==> src/rtl/wsg_pwm_dac.sv <==
// wsg_pwm_dac -- PWM audio back end for the WSG mixer.
//
// Holds one pending sample in a shadow buffer. The buffer is filled through a
// valid/ready handshake and copied into the active duty at the end of each
// 2**DW-clock PWM period. A single-bit PWM pin carries the audio and is
// RC-filtered off-chip. While mute is high, duty walks one step per period
// toward midscale and incoming samples are dropped, so muting does not pop.
//
// Ports:
//   clk           in   system clock
//   reset         in   synchronous active-low reset (0 = in reset)
//   sample_dat    in   DW-bit unsigned sample (mixer pwm_dat)
//   sample_valid  in   sample_dat is valid this cycle
//   sample_ready  out  shadow buffer is empty; a transfer happens on valid && ready
//   mute          in   level: ramp duty toward MID and discard samples
//   pwm_out       out  registered PWM pin
//   muted         out  mute is high and duty has reached MID
//   underrun      out  sticky: a period ended with an empty shadow after the first sample
module wsg_pwm_dac #(
  parameter int DW  = 8,
  parameter int MID = 128
) (
  input  logic          clk,
  input  logic          reset,
  input  logic [DW-1:0] sample_dat,
  input  logic          sample_valid,
  output logic          sample_ready,
  input  logic          mute,
  output logic          pwm_out,
  output logic          muted,
  output logic          underrun
);

  localparam logic [DW-1:0] MID_V   = DW'(MID);
  localparam logic [DW-1:0] CNT_MAX = {DW{1'b1}};

  logic [DW-1:0] cnt_r;
  logic [DW-1:0] duty_r;
  logic [DW-1:0] shadow_r;
  logic          full_r;
  logic          armed_r;
  logic          pwm_r;
  logic          underrun_r;

  logic [DW-1:0] duty_nxt_s;
  logic [DW-1:0] shadow_nxt_s;
  logic          full_nxt_s;
  logic          armed_nxt_s;
  logic          underrun_nxt_s;
  logic          boundary_s;
  logic          accept_s;

  // One mute-ramp step: move duty by one toward MID, or hold it once it is there.
  function automatic logic [DW-1:0] step_toward_mid(input logic [DW-1:0] d);
    logic [DW-1:0] r;
    if (d < MID_V) begin
      r = d + DW'(1);
    end else if (d > MID_V) begin
      r = d - DW'(1);
    end else begin
      r = d;
    end
    return r;
  endfunction

  // Handshake and output flags. sample_ready is gated by reset so it stays low during reset.
  always_comb begin
    sample_ready = reset && !full_r;
    muted        = mute && (duty_r == MID_V);
    pwm_out      = pwm_r;
    underrun     = underrun_r;
  end

  // Next state for the shadow buffer, duty and flags.
  always_comb begin
    boundary_s     = (cnt_r == CNT_MAX);
    accept_s       = sample_valid && sample_ready;
    duty_nxt_s     = duty_r;
    shadow_nxt_s   = shadow_r;
    full_nxt_s     = full_r;
    armed_nxt_s    = armed_r;
    underrun_nxt_s = underrun_r;

    if (boundary_s) begin
      if (mute) begin
        // A muted boundary ramps duty and drops any pending sample.
        // Underrun is not flagged while muted.
        duty_nxt_s = step_toward_mid(duty_r);
        full_nxt_s = 1'b0;
      end else if (full_r) begin
        duty_nxt_s = shadow_r;
        full_nxt_s = 1'b0;
      end else if (armed_r) begin
        underrun_nxt_s = 1'b1;
      end else begin
        duty_nxt_s = duty_r;
      end
    end else begin
      duty_nxt_s = duty_r;
    end

    // An accept can only happen while the shadow is empty, so it never
    // collides with a boundary load. An accept on the boundary cycle is
    // held for the next boundary.
    if (accept_s) begin
      shadow_nxt_s = sample_dat;
      full_nxt_s   = 1'b1;
      armed_nxt_s  = 1'b1;
    end else begin
      shadow_nxt_s = shadow_r;
    end
  end

  // State registers, plus the PWM comparator. pwm_out is registered, so it lags cnt by one clock.
  always_ff @(posedge clk) begin
    if (!reset) begin
      cnt_r      <= '0;
      duty_r     <= MID_V;
      shadow_r   <= MID_V;
      full_r     <= 1'b0;
      armed_r    <= 1'b0;
      pwm_r      <= 1'b0;
      underrun_r <= 1'b0;
    end else begin
      cnt_r      <= cnt_r + DW'(1);
      duty_r     <= duty_nxt_s;
      shadow_r   <= shadow_nxt_s;
      full_r     <= full_nxt_s;
      armed_r    <= armed_nxt_s;
      pwm_r      <= (cnt_r < duty_r);
      underrun_r <= underrun_nxt_s;
    end
  end

endmodule

==> config.mk <==
export PLATFORM = ihp-sg13g2
export DESIGN_NAME = wsg_pwm_dac
export DESIGN_NICKNAME = d
export VERILOG_FILES = /design/src/rtl/wsg_pwm_dac.sv
export SDC_FILE = /design/constraint.sdc
export NUM_CORES = 1
export LEC_CHECK = 0
export ABC_AREA = 1
export BUFFER_PORTS_ARGS = -buffer_cell sg13g2_buf_2
export CELL_PAD_IN_SITES_DETAIL_PLACEMENT = 1
export CELL_PAD_IN_SITES_GLOBAL_PLACEMENT = 2
export CORE_ASPECT_RATIO = 1.25
export CORE_MARGIN = 17
export CORE_UTILIZATION = 37
export CTS_BUF_LIST = sg13g2_buf_4 sg13g2_buf_8 sg13g2_buf_16
export DETAILED_ROUTE_END_ITERATION = 10
export GPL_TIMING_DRIVEN = 0
export PLACE_DENSITY_LB_ADDON = 0.3
export SYNTH_ARGS = -nofsm -noshare
export SYNTH_HDL_FRONTEND = slang
export SYNTH_SLANG_ARGS = --single-unit
==> constraint.sdc <==
create_clock -name clk -period 1.4 [get_ports clk]
set_clock_uncertainty 0.05 [all_clocks]
set_input_delay 0.07 -clock clk [delete_from_list [all_inputs] [get_ports clk]]
set_output_delay 0.07 -clock clk [all_outputs]
set_load 0.01 [all_outputs]
# Word-level counts from Yosys, hierarchy flattened
# Index checks and enable logic that the tools add are counted.
[classes]
addsub = 3
mux = 6
reduce_logical = 8
order_cmp = 3
n_eq_ne = 3
bitwise = 2
[ops]
columns = ["cell", "n"]
rows = [
  ["$mux W8", 4],
  ["$add A8 B1 Y8 const B", 2],
  ["$eq A8 B8 Y1 const B", 2],
  ["$gt A8 B8 Y1 const B", 1],
  ["$lt A8 B8 Y1", 1],
  ["$lt A8 B8 Y1 const B", 1],
  ["$sub A8 B1 Y8 const B", 1],
  ["$reduce_and A4 Y1", 1],
  ["$reduce_bool A2 Y1", 2],
  ["$logic_and A1 B1 Y1", 3],
  ["$ne A3 B1 Y1 const B", 1],
  ["$reduce_and A3 Y1", 1],
  ["$mux W1", 2],
  ["$not A1 Y1", 2],
  ["$logic_not A1 Y1", 1],
]
[word_totals]
output_inout_bits = 4
ff_bits = 28

# Longest topological paths before layout
# Gate-level depths: netlist of run 1.
[depth]
word_depth = 4
depth_mapped = 11
ltp_nobuf = 11

# Least setup slack after synthesis of run 1
# No wires, ideal clock.
[synth_path]
kind = "reg-to-reg"
from = "register cnt_r[1]"
to = "register duty_r[7]"
synth_period_minus_slack_ps = 1181
path_slack_ps = 219
path_stages_with_launch = 12
n_path_buf = 0
setup_time_ps = 120
t_required_ps = 1230
t_arrival_ps = 1010
path_cell_list = "dfrbpq_1 -> nand2_2 -> nor3_2 -> nand2_2 -> nor2_2 -> nand2_2 -> inv_2 -> nand2_2 -> nor2_2 -> inv_4 -> a21oi_2 -> nand2_1"
[synth_via]
elab_chain_cells = 2
[synth_lines]
columns = ["item", "line_no", "text"]
rows = [
  ["start, declared", "37", "logic [DW-1:0] cnt_r;"],
  ["start signal, assigned", "125", "cnt_r <= cnt_r + DW'(1);"],
  ["$eq A8 B8 Y1", "76", "boundary_s = (cnt_r == CNT_MAX);"],
  ["$reduce_and A3 Y1 (no source line)", "n/a", ""],
  ["end signal, assigned", "126", "duty_r <= duty_nxt_s;"],
  ["end, declared", "38", "logic [DW-1:0] duty_r;"],
]
# Every way passes these cells.
# A chain may end at the register's enable or synchronous reset.

# Worst setup path after layout of run 1
[layout_path]
from = "register duty_r[7]"
to = "register duty_r[4]"
[layout_via]
elab_chain_cells = 3
elab_cells_between_ends = 6
cone_classes = "order compare: 2; eq/ne: 1; mux: 2; reduce/logical: 1"
[layout_lines]
columns = ["item", "line_no"]
rows = [
  ["$lt A8 B8 Y1 or $gt A8 B8 Y1 (tied branches)", "56, 58"],
  ["$ne A3 B1 Y1 (no source line) or $mux W8 (tied branches)", "n/a"],
  ["$reduce_and A3 Y1 (no source line) or $mux W8 (tied branches)", "n/a"],
]
# Several ways; a longest one is shown, not always the timed one.

==> results of run 1 <==
cell families (layout without fill, tap and decap cells):
logic type             after synthesis  in the layout
flip-flops                          28             28
buffers and inverters               38             91
other                                1             28
AND/OR/NAND/NOR                    100            100
AO/OA/AOI/OAI                       43             43
XOR/XNOR                             8              8
synth_stat cells (2+ instances only):
cell	number	share of area
nand2b_1	5	0.015
inv_1	27	0.050
nand2_1	33	0.081
xnor2_1	4	0.020
buf_1	5	0.012
xor2_1	4	0.020
o21ai_1	22	0.067
nand3_1	17	0.052
nor2_2	2	0.0073
nand2_2	4	0.015
a21oi_1	16	0.049
inv_2	3	0.0073
nor3_1	10	0.031
dfrbpq_1	28	0.46
a22oi_1	4	0.015
nor2_1	24	0.059
cell type report:
class,count,area (µm²),share of cell area
flip-flops and latches,28,1380,0.369
inverters,31,180,0.0480
repair buffers,48,472,0.126
tie cells,28,203,0.0543
multi-input cells,151,1370,0.366
plain buffers,7,65.3,0.0175
clock buffers,5,72.6,0.0194
worst max-delay path by stage:
stage	start	end	depth (start not counted)
finish	duty_r[7]$_SDFFE_PN1P_	duty_r[4]$_SDFFE_PN0P_	11
global route	duty_r[5]$_SDFFE_PN0P_	duty_r[6]$_SDFFE_PN0P_	10
CTS	duty_r[7]$_SDFFE_PN1P_	duty_r[4]$_SDFFE_PN0P_	11
detailed placement	duty_r[7]$_SDFFE_PN1P_	duty_r[4]$_SDFFE_PN0P_	11
global placement	cnt_r[0]$_SDFF_PN0_	duty_r[7]$_SDFFE_PN1P_	11
floorplan	cnt_r[1]$_SDFF_PN0_	duty_r[7]$_SDFFE_PN1P_	11
sequential cells by signal, summed over array words and instances (netlist names):
register  flops
full_r        1
cnt_r         8
duty_r        8
shadow_r      8
underrun      1
pwm_out       1
armed_r       1
layer usage:
metal / vias up / global-route usage / part of all wire
Metal1: 857 / - / -
Metal2: 672 / 0.151 / 0.60
Metal3: 17 / 0.0820 / 0.38
Metal4: 0 / 0 / 0.025
Metal5: - / 0 / 0
per-stage QoR:
stage	util	setup slack, ps	setup TNS, ps
after floorplan	-	219	0
after global placement	0.438	-26.3	-79.7
after detailed placement	0.445	-124	-748
after CTS	0.473	4.38	0
after global routing	0.497	-15.8	-36.2
final	0.497	105	0
power by group through the flow:
| stage | registers, µW | logic [µW] | clock network [µW] |
|---|---|---|---|
| floorplan | 1130 | 53.2 | 0 |
| global placement | 1130 | 82.6 | 0 |
| detailed placement | 1130 | 88.6 | 0 |
| CTS | 1120 | 101 | 312 |
| global route | 1120 | 124 | 339 |
| finish | 1120 | 110 | 297 |
worst reg2reg max path, stage delays in order, from the launching register on:
cell and delay, ps:
dfrbpq_1 180, buf_4 110, buf_4 110, buf_8 90
xnor2_1 130, nor2_2 120, nand2_1 100, nand2_1 60
nand2b_1 60, nand3_1 40, nand2_1 50, a21oi_1 80
what timing repair did:
action	4_1_cts	5_1_grt
hold endpoints to repair	7	0
hold buffers	7	0
resized for setup	6	10
pin swaps	2	8
setup buffers	2	17
endpoints found under the setup margin	8	8
==> impl_metrics.csv, run 1 <==
group,metric,value,unit
die,tap_cells,0,
routing,drtIter0Drc,51,
die,io_pins,16,
layout,layout_common_cells,"nand2_1 (33), buf_1 (29), tiehi (28)",
cts,cts_sinks,28,
power,clkPwrFrac,0.195,
grt,grtUsageTotal,0.0565,
layout,mostFrequentLayoutCell,"nand2_1",
power,p_sw,240,µW
layout,drive_above_1_share,0.151,
power,total_leakage_power,0.224,µW
placed_design,placed_cell_area,3350,µm²
setup_path,rr_endpoint,"duty_r[4]$_SDFFE_PN0P_",
power,p_int,1290,µW
power,p_sw_frac,0.157,
run,maxCapViolCount,0,
routing,post-route-drc-count,0,
routing,wl_metal3,2330,µm
routing,vias_per_cell,5.19,
setup_path,startpoint_type,"register",
sta,drv_fanout,0,
setup_path,cp.arrival,1310,ps
routing,routed-wl-metal4,152,µm
placed_design,dp_hpwl,4590,µm
cts,clk_pin_slew_worst_paths,50,ps
sta,holdWs,34.6,ps
cts,numCtsBuffers,5,
power,power_frac_comb,0.072,
placed_design,io_buffers,15,
setup_path,critical_path.max_fanout,8,
setup_path,crit_chain,"buf_4, buf_4, buf_8, xnor2_1, nor2_2, nand2_1, nand2_1, nand2b_1, nand3_1, nand2_1, a21oi_1",
setup_path,required,1410,ps
worst_hold_path,hp-start,"sample_dat[0]",
setup_path,cp_slowest_stage_delay,180,ps
sta,max_freq,772,MHz
grt,grt_pass1_wl,9580,µm
setup_path,path_common_cell,"nand2_1",
grt,grt_pass1_vias,1608,
yosys,synth_xor_xnor_area_share,0.0392,
worst_hold_path,hp-class,"in -> reg",
power,seq_power_share,0.733,
routing,routed_wl,6140,µm
yosys,synth_comb_area_leader,"simple AND/OR/NAND/NOR gates",
cts,htreeDepth,2,
setup_path,r2r_setup_slack,110,ps
worst_hold_path,holdPathEnd,"shadow_r[0]$_SDFFE_PN0P_",
sta,period_share,0.925,
setup_path,crit_buf_inv,3,
setup_path,crit_type,"reg -> reg",
sta,finalMaxSlewViolations,0,
sta,setup_viol,0,
placed_design,dp.cells,267,
die,initial_utilization,0.394,
yosys,synth_compound_area_frac,0.136,
cts,clock_latency,190,ps
yosys,ys_ff_latch,28,
die,dieArea,15300,µm²
die,die_h,134,µm
layout,final_cells,298,
die,die_w,114,µm
status,status,"complete, no violations",
routing,wl_metal2,3660,µm
yosys,yosys-mux-area-fraction,0,
setup_path,rr_startpoint,"duty_r[7]$_SDFFE_PN1P_",
setup_path,endpoint_kind,"register",
worst_hold_path,whs_path_depth,3,
power,p_per_area,408,nW/µm²
die,num_rows,25,
grt,antenna_found_initial,0,
cts,tritoncts,"done",
setup_path,r2r_cells,11,
grt,grt_remaining_overflow,0,
yosys,yosys.area_share.simple,0.279,
yosys,synth.avg_cell_area,13.6,µm²
routing,ant_nets,0,
layout,antenna_cells,0,
routing,num_vias,1546,
setup_path,critical_path.top_delay_family,"simple AND/OR/NAND/NOR gates",
yosys,netlist_area,2960,µm²
sta,slew_headroom,0.911,
routing,first_pass_iters,4,
grt,grt_max_degree,9,
layout,syn2layout_area_growth,26.2,%
sta,finalCriticalPeriod,1290,ps
sta,hold_violations,0,
yosys,yosys_most_used_dff,"dfrbpq_1",
power,p_total,1530,µW
routing,wl_per_cell,20.6,µm
cts,cts.root.buffer_cell,"buf_4",
sta,tightest_slew,223,ps
yosys,synth_warnings,1,
setup_path,cp_slowest_cell,"dfrbpq_1",
yosys,ys_types,26,
layout,fillers,543,
placed_design,gp_congestion,0.500,
layout,nets,312,
layout,postLayoutCellArea,3740,µm²
cts,clockBufferDepth,2,
yosys,synthCells,218,
die,placeableCoreArea,7530,µm²
yosys,ys_seq_area_frac,0.463,
power,peakVddDrop,2.36,mV
Power figures use the tool's default switching activity.
==> run 2, diff against run 1 <==
==> constraint.sdc (replaced) <==
create_clock -name clk -period 1.4 [get_ports clk]
set_clock_uncertainty 0.05 [all_clocks]
set_input_delay 0.28 -clock clk [delete_from_list [all_inputs] [get_ports clk]]
set_output_delay 0.28 -clock clk [all_outputs]
set_load 0.01 [all_outputs]
==> impl_metrics.csv, run 2 (synthesized netlist as in run 1, its figures left out) <==
group,metric,value,unit
status,status,"complete, no violations",
routing,routed_wl,6010,µm
setup_path,cp.arrival,970,ps
cts,htreeDepth,2,
sta,slew_headroom,0.912,
cts,clk_pin_slew_worst_paths,50,ps
power,p_total,1510,µW
setup_path,rr_endpoint,"duty_r[4]$_SDFFE_PN0P_",
layout,fillers,551,
sta,finalCriticalPeriod,1300,ps
layout,antenna_cells,0,
placed_design,dp_hpwl,4590,µm
power,total_leakage_power,0.229,µW
routing,ant_nets,0,
worst_hold_path,holdPathEnd,"shadow_r[5]$_SDFFE_PN0P_",
cts,cts.root.buffer_cell,"buf_4",
setup_path,r2r_setup_slack,100,ps
setup_path,r2r_cells,11,
routing,vias_per_cell,5.16,
power,peakVddDrop,2.36,mV
grt,antenna_found_initial,0,
routing,wl_per_cell,20.5,µm
setup_path,required,1070,ps
grt,grt_max_degree,9,
worst_hold_path,whs_path_depth,3,
sta,tightest_slew,220,ps
die,die_w,114,µm
layout,postLayoutCellArea,3650,µm²
layout,nets,307,
setup_path,endpoint_kind,"output port",
die,tap_cells,0,
sta,hold_violations,0,
sta,max_freq,767,MHz
placed_design,gp_congestion,0.500,
cts,cts_hold_buf,0,
sta,setup_viol,0,
routing,first_pass_iters,4,
grt,grtUsageTotal,0.0550,
die,initial_utilization,0.394,
cts,cts_sinks,28,
placed_design,placed_cell_area,3350,µm²
layout,final_util,0.485,
sta,drv_fanout,0,
cts,numCtsBuffers,5,
power,p_per_area,414,nW/µm²
worst_hold_path,hp-class,"in -> reg",
routing,post-route-drc-count,0,
layout,reg_top3,"cnt_r x8, duty_r x8, shadow_r x8",
cts,clock_latency,190,ps
routing,num_vias,1511,
sta,period_share,0.932,
grt,grt_remaining_overflow,0,
die,die_h,134,µm
run,maxCapViolCount,0,
sta,holdWs,202,ps
layout,layout_common_cells,"nand2_1 (33), buf_1 (31), tiehi (28)",
die,dieArea,15300,µm²
layout,syn2layout_area_growth,23.3,%
die,placeableCoreArea,7530,µm²
setup_path,rr_startpoint,"duty_r[7]$_SDFFE_PN1P_",
setup_path,startpoint_type,"register",
grt,grt_pass1_vias,1577,
cts,tritoncts,"done",
worst_hold_path,hp-start,"sample_dat[5]",
cts,clockBufferDepth,2,
die,num_rows,25,
layout,drive_above_1_share,0.167,
setup_path,crit_type,"reg -> out",
routing,drtIter0Drc,71,
setup_path,critical_path.max_fanout,6,
layout,mostFrequentLayoutCell,"nand2_1",
sta,finalMaxSlewViolations,0,
placed_design,io_buffers,15,
grt,grt_pass1_wl,9340,µm
die,io_pins,16,
run 2: cell count changes in the layout (fill, tap and decap cells not counted):
cell           delta
buf_1             +2
dfrbpq_1          -2
dfrbpq_2          +2
dlygate4sd3_1     -7
inv_1             -1
inv_2             +1
nor3_1            -1
nor3_2            +1
run 2: metrics by stage:
stage / cells / setup TNS (ps) / setup WS, ps
6_report: 293 / 0 / 95.4
5_1_grt: 293 / -69.4 / -28.6
4_1_cts: 274 / 0 / 4.38
3_5_place_dp: 267 / -874 / -124
3_3_place_gp: 260 / -79.7 / -26.3
2_1_floorplan: 245 / 0 / 219
run 2: what timing repair did:
| action | in CTS | in global routing |
|---|---|---|
| setup buffers | 2 | 19 |
| pin swaps | 2 | 10 |
| gates resized for setup | 6 | 14 |
| setup endpoints to repair | 8 | 9 |
run 2: metal layers:
layer	vias to the layer above	track usage	wire, µm
Metal1	847	-	-
Metal2	653	0.146	3590
Metal3	11	0.0810	2350
Metal4	0	0	83
Metal5	-	0	0
run 2: final cells by class:
class	instances	area [µm²]	area share
Clock buffer	5	72.6	0.0199
Inverter	31	181	0.0497
Buffer	7	65.3	0.0179
Timing Repair Buffer	43	372	0.102
Sequential cell	28	1380	0.379
Multi-Input combinational cell	151	1380	0.376
Tie cell	28	203	0.0556
run 2: worst max-delay path: stages, from the launching register on:
cell and delay (ps):
dfrbpq_2 220, nand3b_1 190, nor2_1 100, nand3_1 120, inv_1 50, buf_2 90
run 2: how the worst max path moves through the flow:
stage | startpoint | to | slack (ps) | depth (start not counted)
2_1_floorplan | cnt_r[1]$_SDFF_PN0_ | duty_r[7]$_SDFFE_PN1P_ | 220 | 11
3_3_place_gp | cnt_r[0]$_SDFF_PN0_ | duty_r[7]$_SDFFE_PN1P_ | -30 | 11
3_5_place_dp | duty_r[7]$_SDFFE_PN1P_ | duty_r[4]$_SDFFE_PN0P_ | -120 | 11
4_1_cts | duty_r[7]$_SDFFE_PN1P_ | duty_r[4]$_SDFFE_PN0P_ | 4 | 11
5_1_grt | duty_r[3]$_SDFFE_PN0P_ | duty_r[4]$_SDFFE_PN0P_ | -30 | 10
6_report | duty_r[4]$_SDFFE_PN0P_ | muted | 100 | 5
run 2: where the power goes:
group	internal, µW	switching [µW]
Combinational	35.0	62.2
Clock	132	165
Sequential	1110	10.9
Total	1280	239
==> run 3, diff against run 2 <==
ABC_CLOCK_PERIOD_IN_PS = 1400   (was default)
BUFFER_PORTS_ARGS = -buffer_cell sg13g2_buf_1   (was -buffer_cell sg13g2_buf_2)
SLEW_MARGIN = 20   (was default)
==> impl_metrics.csv, run 3 (synthesized netlist as in run 1, its figures left out) <==
group,metric,value,unit
worst_hold_path,whs_path_depth,3,
routing,first_pass_iters,4,
layout,reg_top3,"cnt_r x8, duty_r x8, shadow_r x8",
cts,cts_hold_buf,0,
power,clkPwrFrac,0.199,
placed_design,dp_hpwl,4580,µm
power,p_sw,239,µW
cts,clockBufferDepth,2,
sta,slew_headroom,0.916,
setup_path,required,1430,ps
setup_path,cp.arrival,1350,ps
sta,tightest_slew,212,ps
layout,multi_input_comb_area,1380,µm²
layout,mostFrequentLayoutCell,"buf_1",
routing,post-route-drc-count,0,
power,power_frac_comb,0.060,
sta,max_freq,757,MHz
placed_design,dp.cells,267,
sta,tns,0,ps
setup_path,startpoint_type,"register",
power,peakVddDrop,3.81,mV
die,placeableCoreArea,7530,µm²
cts,clock_latency,200,ps
setup_path,r2r_cells,12,
power,p_total,1510,µW
routing,drtIter0Drc,57,
cts,cts.root.buffer_cell,"buf_4",
routing,wl_per_cell,20.2,µm
layout,nets,309,
die,num_rows,25,
sta,drv_fanout,0,
sta,rsz0062_at_grt,"yes",
setup_path,crit_type,"reg -> reg",
routing,ant_nets,0,
layout,drive_above_1_share,0.119,
layout,final_util,0.484,
placed_design,gp_congestion,0.501,
setup_path,critical_path.max_fanout,8,
sta,finalMaxSlewViolations,0,
grt,grtUsageTotal,0.0572,
die,die_h,134,µm
die,dieArea,15300,µm²
routing,vias_per_cell,5.22,
grt,grt_pass1_wl,9620,µm
worst_hold_path,hp-class,"in -> reg",
layout,fillers,585,
routing,num_vias,1540,
cts,tritoncts,"done",
power,p_per_area,415,nW/µm²
layout,layout_common_cells,"buf_1 (47), nand2_1 (32), tiehi (28)",
die,io_pins,16,
power,p_sw_frac,0.158,
sta,period_share,0.944,
die,tap_cells,0,
sta,finalCriticalPeriod,1320,ps
grt,grt_remaining_overflow,0,
layout,register_area,1380,µm²
setup_path,endpoint_kind,"register",
power,p_int,1270,µW
grt,grt_pass1_vias,1583,
cts,cts_sinks,28,
sta,hold_violations,0,
routing,routed_wl,5950,µm
cts,numCtsBuffers,5,
die,die_w,114,µm
cts,htreeDepth,2,
layout,syn2layout_area_growth,22.8,%
sta,setup_viol,0,
grt,grt_max_degree,9,
die,initial_utilization,0.394,
power,total_leakage_power,0.222,µW
power,seq_power_share,0.741,
status,status,"complete, no violations",
layout,antenna_cells,0,
layout,final_cells,295,
cts,clk_pin_slew_worst_paths,50,ps
placed_design,io_buffers,15,
run,maxCapViolCount,0,
grt,antenna_found_initial,0,
==> run 3: cell types whose count changed in the layout (fill, tap and decap cells not counted), sizes merged <==
| cell | change |
|---|---|
| buf | +2 |
==> run 3: critical path, cell delays in order (launching register included) <==
cell,delay (ps)
dfrbpq_2,200
nand2_2,70
nor3_2,160
nand2_2,90
nor2_2,110
nand2_2,70
inv_2,40
nand2_2,70
nor2_2,100
buf_8,110
inv_4,40
nand2_1,40
a21oi_1,60
==> run 3: layout make-up <==
class                   count  share of cell area
clock buffers               5              0.0199
tie cells                  28              0.0558
flip-flops and latches     28               0.380
multi-input cells         151               0.378
plain buffers               7              0.0179
repair buffers             45              0.0992
inverters                  31              0.0498
==> run 3: metal layers <==
metal	track usage	up-vias	routed length (µm)
Metal5	0	-	0
Metal4	0	0	108
Metal3	0.0861	12	2330
Metal2	0.149	674	3510
Metal1	-	854	-
==> run 3: stage by stage <==
step	setup WS (ps)	cell area, µm²	hold WS [ps]
after floorplan	219	3160	217
after global placement	-31.9	3270	229
after detailed placement	-115	3320	233
after CTS	0.492	3420	185
after global routing	-33.8	3640	188
final	78.5	3640	193
==> run 3: path summary, 6_finish.rpt <==
path / startpoint / end / slack (ps)
setup / recovery: cnt_r[0]$_SDFF_PN0_ / duty_r[5]$_SDFFE_PN0P_ / 80
hold / removal: sample_dat[2] / shadow_r[2]$_SDFFE_PN0P_ / 190
setup reg to reg: cnt_r[0]$_SDFF_PN0_ / duty_r[5]$_SDFFE_PN0P_ / 80
hold reg to reg: shadow_r[0]$_SDFFE_PN0P_ / shadow_r[0]$_SDFFE_PN0P_ / 250
==> run 3: timing repair <==
| action | 4_1_cts | 5_1_grt |
|---|---|---|
| gates cloned | 0 | 0 |
| setup buffers | 1 | 22 |
| resized for setup | 6 | 15 |
| setup endpoints to repair | 8 | 9 |
| pin swaps | 1 | 9 |
==> run 3: power groups by stage <==
stage	logic (µW)	registers, µW	clock network, µW
4_1_cts	84.1	1120	317
3_3_place_gp	78.2	1130	0
3_5_place_dp	83.7	1130	0
2_1_floorplan	53.2	1130	0
5_1_grt	105	1120	343
6_report	90.7	1120	301
